--- src/rtl/spi_cfg_master_pkg.sv ---
// Shared definitions for the SPI configuration master and its slave:
// FSM state encoding, register-select bytes and frame geometry.
package spi_cfg_master_pkg;

    typedef enum logic [2:0] {
        IDLE,
        SETUP,
        SCK_HI,
        SCK_LO,
        HOLD,
        GAP,
        FL_HI,
        FL_LO
    } spi_state_t;

    localparam logic [7:0] REG_BACKGROUND  = 8'h00;
    localparam logic [7:0] REG_SOLID_COLOR = 8'h01;
    localparam logic [7:0] REG_AUDIO_EN    = 8'h02;

    // Divider width covers twice the largest half-period (HOLD spans a full SCLK period).
    localparam int DIV_W = 9;

    // Index of the last of the 16 SCLK rising edges in a frame.
    localparam logic [3:0] LAST_BIT = 4'd15;

    function automatic logic [15:0] frame_word(input logic [7:0] addr, input logic [7:0] data);
        return {addr, data};
    endfunction

endpackage

--- src/rtl/spi_cfg_master_clk_div.sv ---
// Load/terminal-count down counter that times every non-idle FSM state.
module spi_clk_div
    import spi_cfg_master_pkg::*;
(
    input  logic             clk,
    input  logic             rst,
    input  logic             load,
    input  logic [DIV_W-1:0] load_val,
    output logic             tc
);

    localparam logic [DIV_W-1:0] CNT_ONE = DIV_W'(1);

    logic [DIV_W-1:0] cnt_reg;

    always_ff @(posedge clk or posedge rst) begin
        if (rst) begin
            cnt_reg <= '0;
        end else if (load) begin
            cnt_reg <= load_val;
        end else if (cnt_reg != '0) begin
            cnt_reg <= cnt_reg - CNT_ONE;
        end
    end

    assign tc = (cnt_reg == '0);

endmodule

--- src/rtl/spi_cfg_master.sv ---
// SPI mode-0 write-only configuration master: 16-bit {addr,data} frames
// with a slave-present AND of MISO, plus a single-pulse slave-clear flush.
module spi_cfg_master
    import spi_cfg_master_pkg::*;
#(
    parameter int unsigned CLK_DIV = 2
) (
    input  logic       clk,
    input  logic       rst,
    input  logic       cmd_valid,
    input  logic [7:0] cmd_addr,
    input  logic [7:0] cmd_data,
    input  logic       cmd_flush,
    output logic       cmd_ready,
    output logic       done,
    output logic       ack,
    output logic       SCLK,
    output logic       SSEL,
    output logic       MOSI,
    input  logic       MISO
);

    localparam logic [DIV_W-1:0] HALF_LOAD = DIV_W'(CLK_DIV - 1);
    // HOLD stretches over a full SCLK period so the frame spans 17 SCLK periods plus the gap.
    localparam logic [DIV_W-1:0] HOLD_LOAD = DIV_W'(2 * CLK_DIV - 1);

    spi_state_t       state_reg, state_next;
    logic [15:0]      shift_reg, shift_next;
    logic [3:0]       bit_cnt_reg, bit_cnt_next;
    logic             sclk_reg, sclk_next;
    logic             ssel_reg, ssel_next;
    logic             mosi_reg, mosi_next;
    logic             acc_reg, acc_next;
    logic             ack_reg, ack_next;
    logic             done_reg, done_next;
    logic             flush_reg, flush_next;
    logic             div_load, div_tc;
    logic [DIV_W-1:0] div_val;

    spi_clk_div u_div (
        .clk      (clk),
        .rst      (rst),
        .load     (div_load),
        .load_val (div_val),
        .tc       (div_tc)
    );

    always_ff @(posedge clk or posedge rst) begin
        if (rst) begin
            state_reg   <= IDLE;
            shift_reg   <= '0;
            bit_cnt_reg <= '0;
            sclk_reg    <= 1'b0;
            ssel_reg    <= 1'b1;
            mosi_reg    <= 1'b0;
            acc_reg     <= 1'b0;
            ack_reg     <= 1'b0;
            done_reg    <= 1'b0;
            flush_reg   <= 1'b0;
        end else begin
            state_reg   <= state_next;
            shift_reg   <= shift_next;
            bit_cnt_reg <= bit_cnt_next;
            sclk_reg    <= sclk_next;
            ssel_reg    <= ssel_next;
            mosi_reg    <= mosi_next;
            acc_reg     <= acc_next;
            ack_reg     <= ack_next;
            done_reg    <= done_next;
            flush_reg   <= flush_next;
        end
    end

    always_comb begin
        state_next   = state_reg;
        shift_next   = shift_reg;
        bit_cnt_next = bit_cnt_reg;
        sclk_next    = sclk_reg;
        ssel_next    = ssel_reg;
        mosi_next    = mosi_reg;
        acc_next     = acc_reg;
        ack_next     = ack_reg;
        done_next    = 1'b0;
        flush_next   = flush_reg;

        unique case (state_reg)
            IDLE: begin
                if (cmd_flush) begin
                    state_next = FL_HI;
                    flush_next = 1'b1;
                    sclk_next  = 1'b1;
                    ssel_next  = 1'b1;
                end else if (cmd_valid) begin
                    state_next   = SETUP;
                    flush_next   = 1'b0;
                    shift_next   = frame_word(cmd_addr, cmd_data);
                    mosi_next    = cmd_addr[7];
                    ssel_next    = 1'b0;
                    sclk_next    = 1'b0;
                    bit_cnt_next = '0;
                    acc_next     = 1'b1;
                end
            end
            SETUP, SCK_LO: begin
                if (div_tc) begin
                    state_next = SCK_HI;
                    sclk_next  = 1'b1;
                    acc_next   = acc_reg & MISO;
                end
            end
            SCK_HI: begin
                if (div_tc) begin
                    sclk_next = 1'b0;
                    if (bit_cnt_reg == LAST_BIT) begin
                        state_next = HOLD;
                    end else begin
                        state_next   = SCK_LO;
                        shift_next   = {shift_reg[14:0], 1'b0};
                        mosi_next    = shift_reg[14];
                        bit_cnt_next = bit_cnt_reg + 4'd1;
                    end
                end
            end
            HOLD: begin
                if (div_tc) begin
                    state_next = GAP;
                    ssel_next  = 1'b1;
                    mosi_next  = 1'b0;
                end
            end
            GAP: begin
                if (div_tc) begin
                    state_next = IDLE;
                    done_next  = 1'b1;
                    // A flush leaves the slave-present flag of the last frame intact.
                    if (!flush_reg) begin
                        ack_next = acc_reg;
                    end
                end
            end
            FL_HI: begin
                if (div_tc) begin
                    state_next = FL_LO;
                    sclk_next  = 1'b0;
                end
            end
            FL_LO: begin
                if (div_tc) begin
                    state_next = GAP;
                end
            end
            default: begin
                state_next = IDLE;
            end
        endcase

        div_load = (state_next != state_reg);
        div_val  = (state_next == HOLD) ? HOLD_LOAD : HALF_LOAD;
    end

    assign cmd_ready = (state_reg == IDLE);
    assign done      = done_reg;
    assign ack       = ack_reg;
    assign SCLK      = sclk_reg;
    assign SSEL      = ssel_reg;
    assign MOSI      = mosi_reg;

endmodule

--- config.mk ---
export PLATFORM = ihp-sg13g2
export DESIGN_NAME = spi_cfg_master
export DESIGN_NICKNAME = d
export VERILOG_FILES = /design/src/rtl/spi_cfg_master_pkg.sv /design/src/rtl/spi_cfg_master_clk_div.sv /design/src/rtl/spi_cfg_master.sv
export SDC_FILE = /design/constraint.sdc
export NUM_CORES = 1
export LEC_CHECK = 0
export ABC_CLOCK_PERIOD_IN_PS = 1300
export BUFFER_PORTS_ARGS = -buffer_cell sg13g2_buf_4
export CAP_MARGIN = 20
export CELL_PAD_IN_SITES_DETAIL_PLACEMENT = 0
export CELL_PAD_IN_SITES_GLOBAL_PLACEMENT = 1
export CORE_ASPECT_RATIO = 1.2
export CORE_MARGIN = 22
export CORE_UTILIZATION = 30
export CTS_BUF_LIST = sg13g2_buf_8
export CTS_CLUSTER_DIAMETER = 120
export DETAILED_ROUTE_END_ITERATION = 16
export GPL_TIMING_DRIVEN = 1
export PLACE_DENSITY_LB_ADDON = 0.1
export SETUP_SLACK_MARGIN = 0.02
export SKIP_CTS_REPAIR_TIMING = 1
export SLEW_MARGIN = 20
export SYNTH_ARGS = -nofsm -noshare
export SYNTH_HDL_FRONTEND = slang
export SYNTH_SLANG_ARGS = --single-unit
--- constraint.sdc ---
create_clock -name clk -period 1.3 [get_ports clk]
set_input_delay 0.26 -clock clk [delete_from_list [all_inputs] [get_ports clk]]
set_output_delay 0.26 -clock clk [all_outputs]
set_load 0.02 [all_outputs]
==> results of run 1 <==
## worst reg2reg max path, delay by kind of cell, from the launching register on
| family | cells | stage delay [ns] |
|---|---|---|
| buffers and inverters | 2 | 0.23 |
| AO/OA/AOI/OAI | 3 | 0.30 |
| flip-flops | 1 | 0.21 |
| AND/OR/NAND/NOR | 2 | 0.35 |
## final timing paths
kind | startpoint | to | cells after the start
max in group asynchronous | rst | u_div.cnt_reg[2] | 4
min | cmd_data[0] | shift_reg[0] | 3
min reg2reg | MOSI | MOSI | 2
max reg2reg | u_div.cnt_reg[7] | MOSI | 7
max | u_div.cnt_reg[7] | MOSI | 7
min in group asynchronous | rst | shift_reg[9] | 2
## cells in the final DEF, fill, tap and decap left out, types with 4 or more instances in the layout
cell type / instances
a21oi_1: 19
inv_1: 12
nand2_1: 13
buf_8: 10
buf_4: 28
o21ai_1: 17
nor2_1: 8
mux2_1: 30
nand3b_1: 4
nor3_1: 10
nor3_2: 5
dfrbpq_1: 38
nand2b_1: 7
buf_1: 24
## power by group
group / switching, mW / total, mW / internal [mW]
sequential: 0.200 / 2.39 / 2.19
combinational: 0.561 / 1.14 / 0.578
clock: 0.303 / 0.815 / 0.512
## cell families after synthesis
group                  count (synthesis)
buffers and inverters                 18
AND/OR/NAND/NOR                       66
XOR/XNOR                               1
multiplexers                          30
AO/OA/AOI/OAI                         42
flip-flops                            38
## layer usage
layer   wire (um)  GRT usage, %
Metal5          0             0
Metal4         72        0.1397
Metal3       2801         6.392
Metal2       3664         10.46
## stage by stage
stage / util, % / instance area [sq um] / cells / worst slack (ns) / power [mW]
3_5_place_dp: 35.34 / 4115 / 241 / 0.05290 / 3.536
4_1_cts: 37.26 / 4338 / 252 / 0.04364 / 4.369
6_report: 37.54 / 4371 / 254 / 0.08394 / 4.346
2_1_floorplan: - / 3589 / 195 / 0.1302 / 3.134
3_3_place_gp: 35.34 / 4115 / 241 / 0.09876 / 3.511
5_1_grt: 37.54 / 4371 / 254 / 0.01094 / 4.582
## cell type report
| cell class | instances | area (sq um) | share of cell area (%) |
|---|---|---|---|
| Clock buffer | 9 | 212.3 | 4.857 |
| Clock inverter | 2 | 10.89 | 0.2491 |
| Inverter | 10 | 54.43 | 1.245 |
| Multi-Input combinational cell | 139 | 1600 | 36.61 |
| Sequential cell | 38 | 1862 | 42.59 |
| Timing Repair Buffer | 56 | 631.4 | 14.45 |
==> results.json, run 1 <==
{
  "status": "finished, final reports clean",
  "port_buffers": 26,
  "synthToLayoutAreaGrowth_pct": 21.79,
  "synth_common_cells": "38 x dfrbpq_1, 30 x mux2_1, 19 x a21oi_1",
  "clk_path_buf_depth": 2,
  "synth_mux_area_share_pct": 15.17,
  "synth_nets": 216,
  "gr-total-overflow": 0,
  "cp.arrival_ns": 1.26,
  "synth_compound_area_share_pct": 11.17,
  "wl_per_cell_um": 25.74,
  "clkSinkCount": 38,
  "syn_avg_cell_area_sq_um": 18.40,
  "viasPerCell": 6.016,
  "grt_setup_unrepaired": "true",
  "synth_comb_area_leader": "simple AND/OR/NAND/NOR gates",
  "ys_warn_count": 1,
  "num_vias": 1528,
  "crit_chain": "nor3_2 -> and3_2 -> buf_1 -> buf_1 -> a21o_1 -> a21oi_1 -> a21oi_1",
  "grt_max_degree": 9,
  "fin_nets": 275,
  "largest_register_ffs": 15,
  "htree_levels": 3,
  "postRouteAntennaNets": 0,
  "synth_area_leaders": "dfrbpq_1 52%, mux2_1 15%, a21oi_1 4.8%, o21ai_1 4.3%, nor3_1 2.8%",
  "drt_wl_total_um": 6538,
  "reg2reg_slack_ns": 0.08,
  "syn_area_sq_um": 3589,
  "tap_cells": 0,
  "grt_pass1_vias": 1660,
  "hpwl_um": 5132,
  "drc": 0,
  "cts.clk_slew.worst_paths_ns": 0.03,
  "netlist_instances": 195,
  "drv_slew": 0,
  "setup_viol": 0,
  "synth.distinct_cells": 28,
  "max_stage_delay_ns": 0.21,
  "hold_class": "input pin to register",
  "grt_first_pass_wirelength_um": 10430,
  "fin_tns_setup_ns": 0,
  "finClkSkew_ns": 0.001900,
  "cts_tree": "built",
  "ys_seq_area_share_pct": 51.87,
  "path_class": "register to register",
  "placementRows": 31,
  "drtIter0Drc": 65,
  "antenna_cells": 0,
  "drv_fanout": 0,
  "p_leak_nw": 477.0,
  "synth_seq_cells": 38,
  "synth-simple-area-share_pct": 17.64,
  "min_period_ns": 1.216,
  "power_density_nw_per_um2": 994.2,
  "cts_root_buf": "buf_8",
  "layout-drive-gt1-share_pct": 19.69,
  "core_sq_um": 11640,
  "yosysMostFrequentCell": "dfrbpq_1",
  "yosysTopAreaCell": "dfrbpq_1",
  "antenna_found_initial": 0,
  "routabilityCongestion": 0.4871,
  "clock_latency_ns": 0.17,
  "die-area_sq_um": 23560,
  "final-hold-violation-count": 0,
  "synth_xor_area_share_pct": 0.4045,
  "initial_utilization_pct": 30.82,
  "firstDrtPassIters": 4,
  "ir_drop_mv": 4.944,
  "numCtsBuffers": 9,
  "synthFlopType": "dfrbpq_1",
  "cp_top_family": "simple AND/OR/NAND/NOR gates",
  "critPathLaunchType": "register",
  "cp_max_fo": 7,
  "maxSlewHeadroom_pct": 91.27,
  "finalCritPeriodShare_pct": 93.54,
  "worstMarginPinSlew_ns": 0.2190,
  "cp.buffers_inverters": 2,
  "fmax_mhz": 822.3,
  "drv_cap": 0,
  "fillers": 755,
  "end_kind": "register",
  "critical-path-slowest-cell": "dfrbpq_1",
  "track_usage_pct": 4.130,
  "hold_ws_ns": 0.2595,
  "synth_top_area_share_pct": 51.87,
  "dieHeight_um": 163.8,
  "fp.dieW_um": 143.8,
  "cp.required_ns": 1.35,
  "ios": 27
}
Power figures use the tool's default switching activity.
==> inputs of run 2 (changes only) <==
--- a/config.mk
+++ b/config.mk
@@ -18,9 +18,9 @@
 export DETAILED_ROUTE_END_ITERATION = 16
 export GPL_TIMING_DRIVEN = 1
 export PLACE_DENSITY_LB_ADDON = 0.1
-export SETUP_SLACK_MARGIN = 0.02
 export SKIP_CTS_REPAIR_TIMING = 1
 export SLEW_MARGIN = 20
 export SYNTH_ARGS = -nofsm -noshare
 export SYNTH_HDL_FRONTEND = slang
+export SYNTH_HIERARCHICAL = 1
 export SYNTH_SLANG_ARGS = --single-unit
==> run 2 against run 1 <==
Effect of this change:
- worst hold slack better by 0.030 ns
- cell count rose by 19%
- die area rose by 5.3%
- the run now ends with negative setup slack unresolved
- maximum frequency down 7.9%
- combinational power decreased by 26%
- cell area grew 11%
- count of clock-buffer cells in the layout unchanged
- clock skew increased by 0.0010 ns
- non-clock buffer count increased by 12
- largest power group unchanged
- sequential power down 21%
- first-iteration DRC count is 45% lower
==> results.json, run 2 <==
{
  "track_usage_pct": 4.302,
  "cp_max_fo": 5,
  "port_buffers": 26,
  "fin_nets": 317,
  "drv_slew": 0,
  "hold_ws_ns": 0.2898,
  "grt_max_degree": 9,
  "wl_per_cell_um": 24.15,
  "firstDrtPassIters": 4,
  "synth_top_area_share_pct": 48.28,
  "synthFlopType": "dfrbpq_1",
  "clock_latency_ns": 0.17,
  "finClkSkew_ns": 0.002923,
  "syn_area_sq_um": 3856,
  "crit_chain": "or4_1 -> nor3_2 -> nand3b_1 -> nor3_2 -> a21oi_2 -> buf_4 -> mux2_1",
  "yosysMostFrequentCell": "dfrbpq_1",
  "synthToLayoutAreaGrowth_pct": 25.84,
  "antenna_found_initial": 0,
  "yosysTopAreaCell": "dfrbpq_1",
  "reg2reg_slack_ns": -0.02,
  "cp.arrival_ns": 1.38,
  "dpl_worst_slack_ns": 0.001003,
  "fin_ws_ns": -0.01977,
  "instances_no_fill": 301,
  "synth_area_leaders": "dfrbpq_1 48%, mux2_1 15%, o21ai_1 4.5%, a21oi_1 3.3%, nand2_1 2.8%",
  "ir_drop_mv": 18.86,
  "totalPowerFinal_mw": 3.602,
  "cts_root_buf": "buf_8",
  "drv_fanout": 0,
  "ios": 27,
  "clkSinkCount": 38,
  "grt_pass1_vias": 1818,
  "status": "finished with violations",
  "ys_seq_area_share_pct": 48.28,
  "cp_top_family": "simple AND/OR/NAND/NOR gates",
  "postLayoutCoreUtil_pct": 38.87,
  "routabilityCongestion": 0.4593,
  "path_class": "register to register",
  "crit_top_cell": "nor3_2",
  "final_common_cell": "dfrbpq_1",
  "cts.clk_slew.worst_paths_ns": 0.03,
  "grt_setup_unrepaired": "true",
  "p_leak_nw": 502.8,
  "finish.instance_area_sq_um": 4852,
  "maxSlewHeadroom_pct": 89.52,
  "drtIter0Drc": 36,
  "drc": 0,
  "max_stage_delay_ns": 0.23,
  "grt_first_pass_wirelength_um": 11710,
  "cp.required_ns": 1.36,
  "failed_checks": "negative setup slack",
  "antenna_cells": 0,
  "gr-total-overflow": 0,
  "syn_avg_cell_area_sq_um": 17.45,
  "die-area_sq_um": 24810,
  "hpwl_um": 5541,
  "htree_levels": 3,
  "synth.distinct_cells": 34,
  "clk_path_buf_depth": 2,
  "layout-drive-gt1-share_pct": 20.60,
  "dieHeight_um": 168.2,
  "netlist_instances": 221,
  "core_sq_um": 12480,
  "dpl-instance-area_sq_um": 4453,
  "synth_common_cells": "38 x dfrbpq_1, 31 x mux2_1, 19 x o21ai_1",
  "worstMarginPinSlew_ns": 0.2627,
  "cts_tree": "built",
  "num_vias": 1743,
  "fin_tns_setup_ns": -0.1470,
  "ys_warn_count": 4,
  "placementRows": 32,
  "initial_utilization_pct": 30.89,
  "numCtsBuffers": 9,
  "critPathLaunchType": "register",
  "finalCritPeriodShare_pct": 101.5,
  "drv_cap": 0,
  "critical-path-slowest-cell": "or4_1",
  "final-hold-violation-count": 0,
  "placedCellCount": 280,
  "min_period_ns": 1.320,
  "cp.buffers_inverters": 1,
  "end_kind": "register",
  "drt_wl_total_um": 7268,
  "fp.dieW_um": 147.5,
  "postRouteAntennaNets": 0,
  "synth_seq_cells": 38,
  "hold_class": "input pin to asynchronous set/reset pin",
  "power_density_nw_per_um2": 742.4,
  "viasPerCell": 5.791,
  "setup_viol": 12,
  "largest_register_ffs": 15,
  "layout_common_cells": "37 x dfrbpq_1, 33 x buf_1, 31 x mux2_1, 27 x buf_4, 19 x o21ai_1",
  "tap_cells": 0,
  "fmax_mhz": 757.7
}
run 2: final timing paths:
| path | from | end | depth (start not counted) |
|---|---|---|---|
| max in group asynchronous | rst | shift_reg[13] | 3 |
| max reg2reg | u_div/cnt_reg[1] | shift_reg[12] | 7 |
| min in group clk | SCLK | SCLK | 2 |
| min reg2reg | SCLK | SCLK | 2 |
| min | rst | u_div/cnt_reg[2] | 2 |
| max | u_div/cnt_reg[1] | shift_reg[12] | 7 |
run 2: worst reg2reg max path: cells and delay by family (launching register included):
kind            cells  stage delay, ns
simple gates        4            0.67
flops               1            0.17
buf+inv             1            0.13
mux                 1            0.13
compound gates      1            0.09
run 2: kinds of logic after synthesis:
logic type,synth area share (%)
flops,48.28
buf+inv,4.706
simple gates,19.06
mux,14.59
other cells,0.3765
xor+xnor,0.3765
compound gates,12.61
run 2: layout make-up:
class,count,area (sq um)
fillers,799,7631
flip-flops and latches,38,1863
multi-input cells,159,1831
repair buffers,68,776.6
clock buffers,9,212.3
inverters,12,72.58
tie cells,8,58.06
clock inverters,7,38.10
run 2: layer usage:
metal	GRT usage, %	routed length (um)
Metal2	11.99	4449
Metal3	5.948	2780
Metal4	0	38
Metal5	0	0
run 2: power breakdown:
part           switching [mW]  internal, mW
logic                   0.420         0.424
registers              0.0705          1.82
clock network           0.341         0.524
==> inputs of run 3 (changes only) <==
--- a/config.mk
+++ b/config.mk
@@ -22,5 +22,4 @@
 export SLEW_MARGIN = 20
 export SYNTH_ARGS = -nofsm -noshare
 export SYNTH_HDL_FRONTEND = slang
-export SYNTH_HIERARCHICAL = 1
 export SYNTH_SLANG_ARGS = --single-unit
==> run 3 against run 2 <==
Effect of this change:
- global-route usage shrank 0.17 points
- cell count shrank 16%
- critical path type unchanged
- critical endpoint is now shift_reg[1]
- the run now ends clean
- wire length decreased by 11%
==> results.json, run 3 (same netlist as run 1, synthesis figures left out) <==
{
  "p_sw_mw": 1.053,
  "cp.arrival_ns": 1.26,
  "fin_tns_setup_ns": 0,
  "track_usage_pct": 4.130,
  "ios": 27,
  "initial_utilization_pct": 30.82,
  "cts_tree": "built",
  "power_density_nw_per_um2": 992.8,
  "viasPerCell": 5.980,
  "status": "finished, final reports clean",
  "maxSlewHeadroom_pct": 91.27,
  "drtIter0Drc": 63,
  "p_leak_nw": 477.9,
  "cp.required_ns": 1.35,
  "finClkSkew_ns": 0.001734,
  "fp.dieW_um": 143.8,
  "drv_cap": 0,
  "tap_cells": 0,
  "layout-drive-gt1-share_pct": 19.84,
  "p_int_mw": 3.271,
  "cp_max_fo": 8,
  "instances_no_fill": 252,
  "clk_path_buf_depth": 2,
  "fillers": 754,
  "p_clk_share_pct": 18.9,
  "dieHeight_um": 163.8,
  "antenna_found_initial": 0,
  "grt_setup_unrepaired": "true",
  "end_kind": "register",
  "final_common_cell": "dfrbpq_1",
  "combPwrFrac_pct": 25.9,
  "hpwl_um": 5132,
  "drv_slew": 0,
  "min_period_ns": 1.210,
  "seq_area_sq_um": 1862,
  "multiInputGateArea_sq_um": 1600,
  "placedCellCount": 241,
  "port_buffers": 26,
  "fmax_mhz": 826.1,
  "antenna_cells": 0,
  "layout_common_cells": "38 x dfrbpq_1, 30 x mux2_1, 28 x buf_4, 22 x buf_1, 19 x a21oi_1",
  "num_vias": 1507,
  "critical-path-slowest-cell": "dfrbpq_1",
  "clock_latency_ns": 0.17,
  "hold_class": "input pin to register",
  "synthToLayoutAreaGrowth_pct": 21.39,
  "switching_share_pct": 24.35,
  "max_stage_delay_ns": 0.21,
  "drt_wl_total_um": 6487,
  "die-area_sq_um": 23560,
  "placementRows": 31,
  "grt_pass1_vias": 1660,
  "cts.clk_slew.worst_paths_ns": 0.03,
  "fin_nets": 273,
  "finalCritPeriodShare_pct": 93.11,
  "postRouteAntennaNets": 0,
  "ir_drop_mv": 4.943,
  "final-hold-violation-count": 0,
  "path_class": "register to register",
  "worstMarginPinSlew_ns": 0.2190,
  "numCtsBuffers": 9,
  "firstDrtPassIters": 4,
  "cts_root_buf": "buf_8",
  "routabilityCongestion": 0.4871,
  "drv_fanout": 0,
  "htree_levels": 3,
  "setup_viol": 0,
  "largest_register_ffs": 15,
  "hold_ws_ns": 0.2593,
  "crit_chain": "nor3_2 -> and3_2 -> nand2_2 -> a21oi_2 -> buf_4 -> mux2_1",
  "clkSinkCount": 38,
  "critPathLaunchType": "register",
  "grt_max_degree": 9,
  "p_seq_share_pct": 55.2,
  "gr-total-overflow": 0,
  "wl_per_cell_um": 25.74,
  "grt_first_pass_wirelength_um": 10430,
  "drc": 0,
  "core_sq_um": 11640
}
[run 3: cell count changes in the layout (fill, tap and decap cells not counted), sizes merged, moves of 5 or more]
| cell | change |
|---|---|
| or2 | -5 |
| buf | -14 |
| a21oi | +5 |
| nor3 | +6 |
| nor2 | -6 |
| inv | -7 |
| tielo | -7 |
[run 3: per-stage QoR]
stage / util (%) / power, mW / worst slack (ns) / instance area (sq um)
2_1_floorplan: - / 3.134 / 0.1302 / 3589
3_5_place_dp: 35.34 / 3.536 / 0.05290 / 4115
5_1_grt: 37.42 / 4.569 / -0.0001437 / 4356
6_report: 37.42 / 4.325 / 0.08953 / 4356
3_3_place_gp: 35.34 / 3.511 / 0.09876 / 4115
4_1_cts: 37.26 / 4.369 / 0.04364 / 4338
[run 3: power groups by stage]
stage	Clock (mW)	Sequential, mW	Combinational [mW]
CTS	0.837	2.40	1.13
floorplan	0	2.35	0.782
global route	0.885	2.44	1.25
finish	0.816	2.39	1.12
detailed placement	0	2.41	1.13
global placement	0	2.40	1.11
[run 3: layout make-up]
type | count | area share [%]
flip-flops and latches | 38 | 42.73
clock inverters | 2 | 0.2499
multi-input cells | 139 | 36.73
clock buffers | 9 | 4.873
inverters | 10 | 1.249
repair buffers | 54 | 14.16
[run 3: final timing paths]
| path | startpoint | to | slack [ns] | depth (start not counted) |
|---|---|---|---|---|
| hold reg to reg | MOSI | MOSI | 0.29 | 2 |
| min in group asynchronous | rst | shift_reg[9] | 0.39 | 2 |
| setup / recovery | u_div.cnt_reg[7] | shift_reg[1] | 0.09 | 6 |
| hold / removal | cmd_data[0] | shift_reg[0] | 0.26 | 3 |
| max in group asynchronous | rst | u_div.cnt_reg[2] | 0.62 | 4 |
| setup reg to reg | u_div.cnt_reg[7] | shift_reg[1] | 0.09 | 6 |
[run 3: layer usage]
layer / global-route usage (%) / wire (um) / vias to the layer above
Metal1: - / - / 832
Metal5: 0 / 0 / -
Metal2: 10.46 / 3637 / 663
Metal3: 6.392 / 2775 / 12
Metal4: 0.1397 / 74 / 0
[run 3: worst max-delay path, delay by kind of cell, from the launching register on]
family,cells,cell delay [ns]
DFF,1,0.21
muxes,1,0.17
buffers and inverters,1,0.16
AOI/OAI and AO/OA,1,0.12
and+or+nand+nor,3,0.44
